**src/rtl/seq_row_merge_adder_pkg.sv**
```systemverilog
// Shared types and default geometry for the sequential row-merge adder.
// Derived slice counts follow the default width, slice and error position.
package seq_row_merge_adder_pkg;

    typedef enum logic [1:0] {
        IDLE,
        ADD,
        DONE
    } state_t;

    localparam int WIDTH_DEF   = 32;
    localparam int SLICE_DEF   = 8;
    localparam int ERR_POS_DEF = 17;

    localparam int NUM_SLICES = WIDTH_DEF / SLICE_DEF;
    localparam int ERR_SLICE  = ERR_POS_DEF / SLICE_DEF;

endpackage

```
**src/rtl/seq_row_merge_adder_cpa_slice.sv**
```systemverilog
// One SLICE-wide carry-propagate step with a 2-bit carry and an optional
// single-bit injection at a fixed offset inside the slice.
module seq_row_merge_adder_cpa_slice #(
    parameter int SLICE   = 8,
    parameter int INJ_OFF = 1
) (
    input  logic [SLICE-1:0] a,
    input  logic [SLICE-1:0] b,
    input  logic [1:0]       cin,
    input  logic             inj,
    input  logic             inj_en,
    output logic [SLICE-1:0] sum,
    output logic [1:0]       cout
);

    logic [SLICE+1:0] full;
    logic [SLICE+1:0] inj_w;

    // Two extra bits hold the worst case: 2*(2^S-1) + 3 + 2^(S-1)
    always_comb begin
        inj_w          = '0;
        inj_w[INJ_OFF] = inj & inj_en;
        full = {2'b00, a} + {2'b00, b} + {{SLICE{1'b0}}, cin} + inj_w;
    end

    assign sum  = full[SLICE-1:0];
    assign cout = full[SLICE+1:SLICE];

endmodule

```
**src/rtl/seq_row_merge_adder.sv**
```systemverilog
// Final carry-propagate adder of the approximate multiplier: merges the two
// residual rows plus the dropped-carry flag, SLICE bits per cycle.
module seq_row_merge_adder
    import seq_row_merge_adder_pkg::*;
#(
    parameter int WIDTH   = WIDTH_DEF,
    parameter int SLICE   = SLICE_DEF,
    parameter int ERR_POS = ERR_POS_DEF,
    parameter bit ERR_EN  = 1'b1
) (
    input  logic             clk,
    input  logic             rst_n,
    input  logic             in_valid,
    output logic             in_ready,
    input  logic [WIDTH-1:0] row_a,
    input  logic [WIDTH-1:0] row_b,
    input  logic             err_in,
    output logic             out_valid,
    input  logic             out_ready,
    output logic [WIDTH-1:0] product,
    output logic             err_out,
    output logic             ovf
);

    localparam int NS   = WIDTH / SLICE;
    localparam int ES   = ERR_POS / SLICE;
    localparam int EOFF = ERR_POS % SLICE;
    localparam int CW   = (NS > 1) ? $clog2(NS) : 1;
    localparam int IW   = (WIDTH > 1) ? $clog2(WIDTH) : 1;

    state_t           state_q, state_d;
    logic [WIDTH-1:0] a_q, a_d;
    logic [WIDTH-1:0] b_q, b_d;
    logic [WIDTH-1:0] prod_q, prod_d;
    logic             err_q, err_d;
    logic             ovf_q, ovf_d;
    logic [1:0]       carry_q, carry_d;
    logic [CW-1:0]    cnt_q, cnt_d;

    logic [IW-1:0]    base;
    logic [SLICE-1:0] s_sum;
    logic [1:0]       s_cout;
    logic             inj_en;
    logic             last;
    logic             load;

    assign base   = IW'(cnt_q) * IW'(SLICE);
    assign inj_en = ERR_EN && (cnt_q == CW'(ES));
    assign last   = (cnt_q == CW'(NS - 1));

    seq_row_merge_adder_cpa_slice #(
        .SLICE   (SLICE),
        .INJ_OFF (EOFF)
    ) u_slice (
        .a      (a_q[base +: SLICE]),
        .b      (b_q[base +: SLICE]),
        .cin    (carry_q),
        .inj    (err_q),
        .inj_en (inj_en),
        .sum    (s_sum),
        .cout   (s_cout)
    );

    always_comb begin
        state_d  = state_q;
        a_d      = a_q;
        b_d      = b_q;
        prod_d   = prod_q;
        err_d    = err_q;
        ovf_d    = ovf_q;
        carry_d  = carry_q;
        cnt_d    = cnt_q;
        in_ready = 1'b0;
        load     = 1'b0;
        unique case (state_q)
            IDLE: begin
                in_ready = 1'b1;
                load     = in_valid;
            end
            ADD: begin
                prod_d[base +: SLICE] = s_sum;
                carry_d = s_cout;
                cnt_d   = cnt_q + 1'b1;
                if (last) begin
                    ovf_d   = |s_cout;
                    cnt_d   = '0;
                    state_d = DONE;
                end
            end
            DONE: begin
                // Freeing the result slot lets a new operand pair in on the same edge
                in_ready = out_ready;
                if (out_ready) begin
                    state_d = IDLE;
                    load    = in_valid;
                end
            end
            default: state_d = IDLE;
        endcase
        if (load) begin
            a_d     = row_a;
            b_d     = row_b;
            err_d   = err_in;
            carry_d = '0;
            cnt_d   = '0;
            state_d = ADD;
        end
    end

    always_ff @(posedge clk or negedge rst_n) begin
        if (!rst_n) begin
            state_q <= IDLE;
            a_q     <= '0;
            b_q     <= '0;
            prod_q  <= '0;
            err_q   <= 1'b0;
            ovf_q   <= 1'b0;
            carry_q <= '0;
            cnt_q   <= '0;
        end else begin
            state_q <= state_d;
            a_q     <= a_d;
            b_q     <= b_d;
            prod_q  <= prod_d;
            err_q   <= err_d;
            ovf_q   <= ovf_d;
            carry_q <= carry_d;
            cnt_q   <= cnt_d;
        end
    end

    assign out_valid = (state_q == DONE);
    assign product   = prod_q;
    assign err_out   = err_q;
    assign ovf       = ovf_q;

endmodule

```
**config.mk**
```make
export PLATFORM = asap7
export DESIGN_NAME = seq_row_merge_adder
export DESIGN_NICKNAME = d
export VERILOG_FILES = /design/src/rtl/seq_row_merge_adder_pkg.sv /design/src/rtl/seq_row_merge_adder_cpa_slice.sv /design/src/rtl/seq_row_merge_adder.sv
export SDC_FILE = /design/constraint.sdc
export NUM_CORES = 1
export LEC_CHECK = 0
export BUFFER_PORTS_ARGS = -buffer_cell BUFx4_ASAP7_75t_R
export CORE_AREA = 1.2 1.2 13.4 13.6
export CORNER = WC
export CTS_BUF_LIST = BUFx4_ASAP7_75t_R BUFx8_ASAP7_75t_R
export CTS_CLUSTER_SIZE = 16
export DETAILED_ROUTE_END_ITERATION = 7
export DIE_AREA = 0 0 14.6 14.8
export GPL_TIMING_DRIVEN = 1
export PLACE_DENSITY = 0.8
export SYNTH_ARGS = -nofsm -noshare
export SYNTH_HDL_FRONTEND = slang
export SYNTH_SLANG_ARGS = --single-unit
```
**constraint.sdc**
```tcl
# times in ps, capacitances in fF
create_clock -name clk -period 920 [get_ports clk]
set_clock_uncertainty 5 [all_clocks]
set_input_delay 276 -clock clk [delete_from_list [all_inputs] [get_ports clk]]
set_output_delay 276 -clock clk [all_outputs]
set_load 1 [all_outputs]
```
; Yosys cells after proc, flatten, opt, wreduce, memory -nomap -nowiden
; Index checks and enable logic that the tools add are counted.
[word_totals]
inputBits = 69
output_inout_bits = 36
register_bits = 104
elab_cells = 43
[classes]
eq_ne = 7
mux = 13
bitwise_logic = 1
n_shift = 4
n_addsub = 5
n_reduce_logical = 5
[ops]
columns = op, count
row1 = indexed part select 32 x 6 -> 8 bit, 2
row2 = bitwise mux 32 bit, 1
row3 = "variable shift 8 x 7 -> 32 bit, first input constant", 1
row4 = indexed part select 8 x 7 -> 32 bit, 1
row5 = adder 10 x 2 -> 10 bit, 2
row6 = two-way mux 2 bit, 8
row7 = adder 8 x 8 -> 9 bit, 1
row8 = negation 5 -> 7 bit, 1
row9 = "equality test 2 bit, second input constant", 3
row10 = case mux 2 bit (3 select lines), 1
row11 = case mux 1 bit (2 select lines), 2
row12 = "inequality test 3 x 1 -> 1 bit, second input constant", 1
row13 = "inequality test 3 bit, second input constant", 1
row14 = AND reduction 3 bit, 1
row15 = "adder 2 x 1 -> 2 bit, second input constant", 1
row16 = "equality test 2 x 1 -> 1 bit, second input constant", 1
row17 = zero test 2 bit, 1
row18 = "inequality test 2 bit, second input constant", 1
row19 = AND reduction 2 bit, 1
row20 = nonzero test 2 bit, 1
row21 = OR reduction 2 bit, 1
row22 = AND 1 bit, 1
row23 = two-way mux 1 bit, 1

; Depth between registers and ports, before layout
[depth]
depth_word = 6
depth_mapped = 16
mapped_depth_nobuf = 11

; Modules after synthesis
; A second synthesis with hierarchy kept.
[unflattened]
hier_cells = 618
area_unflattened_um2 = 87.232
[modules_own_cells]
columns = module, cells_each, n_inst, area_per_inst_um2, seq_area_each_um2
row1 = seq_row_merge_adder, 521, 1, 76.035, 39.424
row2 = seq_row_merge_adder_cpa_slice, 97, 1, 11.197, 0.000

; Worst setup path after synthesis
; OpenSTA, ideal clock, no wires.
[synth_timing]
kind = flip-flop to flip-flop
startpoint = reg cnt_q[0]
endpoint = reg carry_q[0]
synth_period_minus_slack_ps = 798.2
path_stages_with_launch = 15
n_path_buf = 3
required_time_ps = 904.1
slack_ps = 121.8
setup_time_ps = 10.9
t_arrival_ps = 782.3
path_cell_list = DFFASRHQNx1 > BUFx6f > BUFx3 > AND2x2 > AO211x2 > AOI22x1 > FAx1 > FAx1 > AND2x2 > FAx1 > OR3x1 > OR5x1 > AO211x2 > AO32x1 > BUFx3
[synth_between]
elab_chain_cells = 6
elab_cells_between_ends = 9
cone_classes = add/sub: 3 / eq/ne: 1 / shift: 2 / mux: 2 / bitwise: 1
[synth_lines]
columns = element, line
row1 = start: declaration, seq_row_merge_adder.sv:38  ; logic [CW-1:0] cnt_q, cnt_d;
row2 = start signal: assignment, seq_row_merge_adder.sv:128  ; cnt_q <= cnt_d;
row3 = "indexed part select 32 x 6 -> 8 bit, on equally long branches", "seq_row_merge_adder.sv:55, seq_row_merge_adder.sv:56"
row4 = adder 8 x 8 -> 9 bit, seq_row_merge_adder_cpa_slice.sv:23  ; full = {2'b00, a} + {2'b00, b} + {{SLICE{1'b0}}, cin} + inj_w;
row5 = adder 10 x 2 -> 10 bit, seq_row_merge_adder_cpa_slice.sv:23
row6 = adder 10 x 2 -> 10 bit *, seq_row_merge_adder_cpa_slice.sv:23
row7 = two-way mux 2 bit *, seq_row_merge_adder.sv:75  ; unique case (state_q)
row8 = two-way mux 2 bit *, seq_row_merge_adder.sv:100  ; if (load) begin
row9 = end signal: assignment, seq_row_merge_adder.sv:127  ; carry_q <= carry_d;
row10 = end: declaration, seq_row_merge_adder.sv:37  ; logic [1:0] carry_q, carry_d;
; Mark *: on every way between the ends. The rest lies on a longest branch, timed or not. The select of a mux whose other input is x is not followed.
; A chain may end at the register's enable or synchronous reset.

; Worst setup path in the final report
[layout_timing]
startpoint = reg cnt_q[0]
endpoint = reg prod_q[7] (netlist: product[7])
[layout_between]
elab_chain_cells = 6
elab_cells_between_ends = 11
cone_classes = add/sub: 4 / eq/ne: 1 / shift: 4 / mux: 1 / bitwise: 1
[layout_lines]
columns = element, line
row1 = "indexed part select 32 x 6 -> 8 bit, on equally long branches", "seq_row_merge_adder.sv:55, seq_row_merge_adder.sv:56"
row2 = adder 8 x 8 -> 9 bit, seq_row_merge_adder_cpa_slice.sv:23
row3 = adder 10 x 2 -> 10 bit (2 in series), seq_row_merge_adder_cpa_slice.sv:23
row4 = indexed part select 8 x 7 -> 32 bit, seq_row_merge_adder.sv:81  ; prod_d[base +: SLICE] = s_sum;
row5 = bitwise mux 32 bit *, seq_row_merge_adder.sv:81
row6 = end signal: assignment, seq_row_merge_adder.sv:124  ; prod_q <= prod_d;
row7 = end: declaration, seq_row_merge_adder.sv:34  ; logic [WIDTH-1:0] prod_q, prod_d;
; Mark *: on every way between the ends. The rest lies on a longest branch, timed or not.

==> flow_summary.ini <==
[synthesis]
synth.area.top_cells = DFFASRHQNx1 (46%), AO21x1 (8.4%), NAND2x1 (5.8%)
synth-compound-area-share = 0.234
synth_comb_area_leader = compound AO/OA/AOI/OAI gates
synth-seq-cells = 104
yosys.area_share.simple = 0.192
yosysSeqAreaShare = 0.462
synth_xor_area_frac = 0.0282
ys_warn_count = 1
synth_cells = 583
async_reset_ff_frac = 1.00
netlist.top_cell.by_area = DFFASRHQNx1
synth_area_um2 = 85.3
ys.flop_type = DFFASRHQNx1
synthAdderAreaFrac = 0.0118
netlist.area_leader.share = 0.462
ys_types = 39
avgSynthCellArea_um2 = 0.146

[clocking]
clk_latency_ps = 99
tritoncts = built
cts-resized-gates = 0
post_cts.repair.setup_buffers = 0
clk_path_buf_depth = 2
ctsHoldBuffers = 0
cts_root_buffer = BUFx4
cts_buffers = 9
clock_sinks = 104
htreeDepth = 3
clkTransAtPathRegs_ps = 42

[placement]
gp_congestion = 0.596
hpwl_um = 1270
placed_cells = 851
io_buffers = 104

[worst_setup_path]
cp_common_cell = FAx1
cp_cell_sequence = BUFx6f -> INVx2 -> AO211x2 -> AOI22x1 -> FAx1 -> FAx1 -> AND2x2 -> FAx1 -> OR3x1 -> OR5x1 -> AND3x1 -> OA31x2
required_ps = 984
end_kind = flop
crit_slowest_cell = FAx1
path_buf_inv = 2
crit_path_max_fanout = 52
arrival_ps = 929
cp_slowest_stage_delay_ps = 111
startpoint_type = flop
r2r-start = cnt_q[0]$_DFFE_PN0P_
critPathKind = flop to flop
cp_top_family = adder cells
cp-startpoint = cnt_q[0]$_DFFE_PN0P_

[drt]
vias = 5857
ant_nets = 0
wl_per_cell_um = 1.87
finalWirelength_um = 1620
wl_m4_um = 148
wl_m2_um = 588
drt_first_pass_iters = 4
wl_m3_um = 794
route.detailed.drc = 0
drtIter0Drc = 137
avgViaCountPerCell = 6.76

[floorplanning]
die_area_um2 = 216
num_rows = 45
core_um2 = 148
die-width_um = 14.6
die_h_um = 14.8
io_pins = 105
initial_core_util = 0.578

[final_layout]
drive_gt1_frac = 0.327
area_growth_pct = 19.7
antenna_cells = 0
nNetsFinal = 844
fin_cells = 867

[sta]
tns_ps = 0
slew_headroom = 0.236
hold_viol = 0
rsz0062_at_grt = no
tightest_slew_ps = 244
setup_viol = 0
whs_ps = 97.7
fin_crit_sh = 0.940
fin_crit_ps = 865
max_freq_mhz = 1160
maxSlewViolCount = 0

[grt]
grt_first_pass_wirelength_um = 2660
grt_max_degree = 57
overflow = 0
track_usage = 0.0954
grt_pass1_vias = 5461

[hold_path]
hold_class = flop to flop
worstHoldStart = b_q[30]$_DFFE_PN0P_

[job]
cap_violations = 0

[outcome]
status = finished clean
[final cells by class]
type,count,area [um2]
clock buffers,12,1.22
clock inverters,4,0.248
fillers,778,45.5
inverters,61,2.70
multi-input cells,378,39.8
flip-flops and latches,104,39.4
well taps,90,2.62
tie cells,104,4.55
repair buffers,114,11.5
[sequential cells by signal, summed over array words and instances (netlist names)]
| name | count |
|---|---|
| a_q | 32 |
| b_q | 32 |
| product | 32 |
| carry_q | 2 |
| cnt_q | 2 |
| state_q | 2 |
| err_out | 1 |
| ovf | 1 |
[worst min-delay path: cells and delay by family, from the launching register on]
family                 cells  cell delay (ps)
DFF                        1               83
AOI/OAI and AO/OA          1               32
buffers and inverters      1               16
[cells by family after synthesis]
| group | after synthesis |
|---|---|
| other cells | 1 |
| flops | 104 |
| simple gates | 182 |
| fa+ha+maj | 6 |
| buf+inv | 100 |
| compound gates | 175 |
| xor+xnor | 15 |
[cells in the mapped netlist (2+ instances only)]
cell type	count
DFFASRHQNx1	104
AO21x1	82
INVx1	60
NAND2x1	57
NOR2x1	53
OA21x2	35
BUFx2	31
AND3x1	21
AND2x2	18
OA211x2	18
OR2x2	13
AO211x2	11
OR3x1	9
XNOR2x2	8
XOR2x2	7
AOI211x1	6
OAI21x1	6
OA31x2	4
AO32x1	3
BUFx3	3
BUFx6f	3
FAx1	3
MAJx2	3
NAND3x1	3
AND4x1	2
AO221x1	2
AO31x2	2
AOI22x1	2
NOR3x1	2
OA22x2	2
OR4x1	2
[through the flow]
step	area (um2)	worst slack (ps)	utilization
after floorplan	89.8	122	-
after global placement	101	57.6	0.682
after detailed placement	101	36.8	0.682
after CTS	102	32.5	0.692
after global routing	102	17.3	0.692
final	102	54.8	0.692
[cell usage in the layout, fill, tap and decap left out, types with 2 or more instances in the layout]
master and n:
AND2x2 18, AND3x1 21, AND4x1 2, AO211x2 11, AO21x1 82, AO221x1 2, AO31x2 2, AO32x1 3
AOI211x1 6, AOI22x1 2, BUFx2 6, BUFx4 116, BUFx6f 2, DFFASRHQNx1 104, FAx1 3, INVx1 59
INVx2 5, MAJx2 3, NAND2x1 57, NAND3x1 3, NOR2x1 53, NOR3x1 2, OA211x2 18, OA21x2 35
OA22x2 2, OA31x2 4, OAI21x1 6, OR2x2 13, OR3x1 9, OR4x1 2, TIEHIx1 104, XNOR2x2 8
XOR2x2 7
[path summary, 6_finish.rpt]
| path | endpoint | slack [ps] | cells past startpoint |
|---|---|---|---|
| worst min register to register | b_q[30]$_DFFE_PN0P_ | 98 | 2 |
| min in group asynchronous | product[5]$_DFFE_PN0P_ | 196 | 1 |
| worst max-delay path | product[7]$_DFFE_PN0P_ | 55 | 12 |
| worst min-delay path | b_q[30]$_DFFE_PN0P_ | 98 | 2 |
| max in group asynchronous | a_q[7]$_DFFE_PN0P_ | 528 | 2 |
| worst max register to register | product[7]$_DFFE_PN0P_ | 55 | 12 |
[per-layer routing]
| metal | share of wire | vias up | track usage |
|---|---|---|---|
| M3 | 0.49 | 407 | 0.186 |
| M1 | - | 2204 | - |
| M5 | 0.054 | 0 | 0.0420 |
| M7 | 0 | - | 0 |
| M4 | 0.091 | 76 | 0.0237 |
| M2 | 0.36 | 3170 | 0.217 |
| M6 | 0 | 0 | 0 |
Power is not shown: default switching activity piles up to over one toggle a cycle in this logic, so the estimate is an artifact.
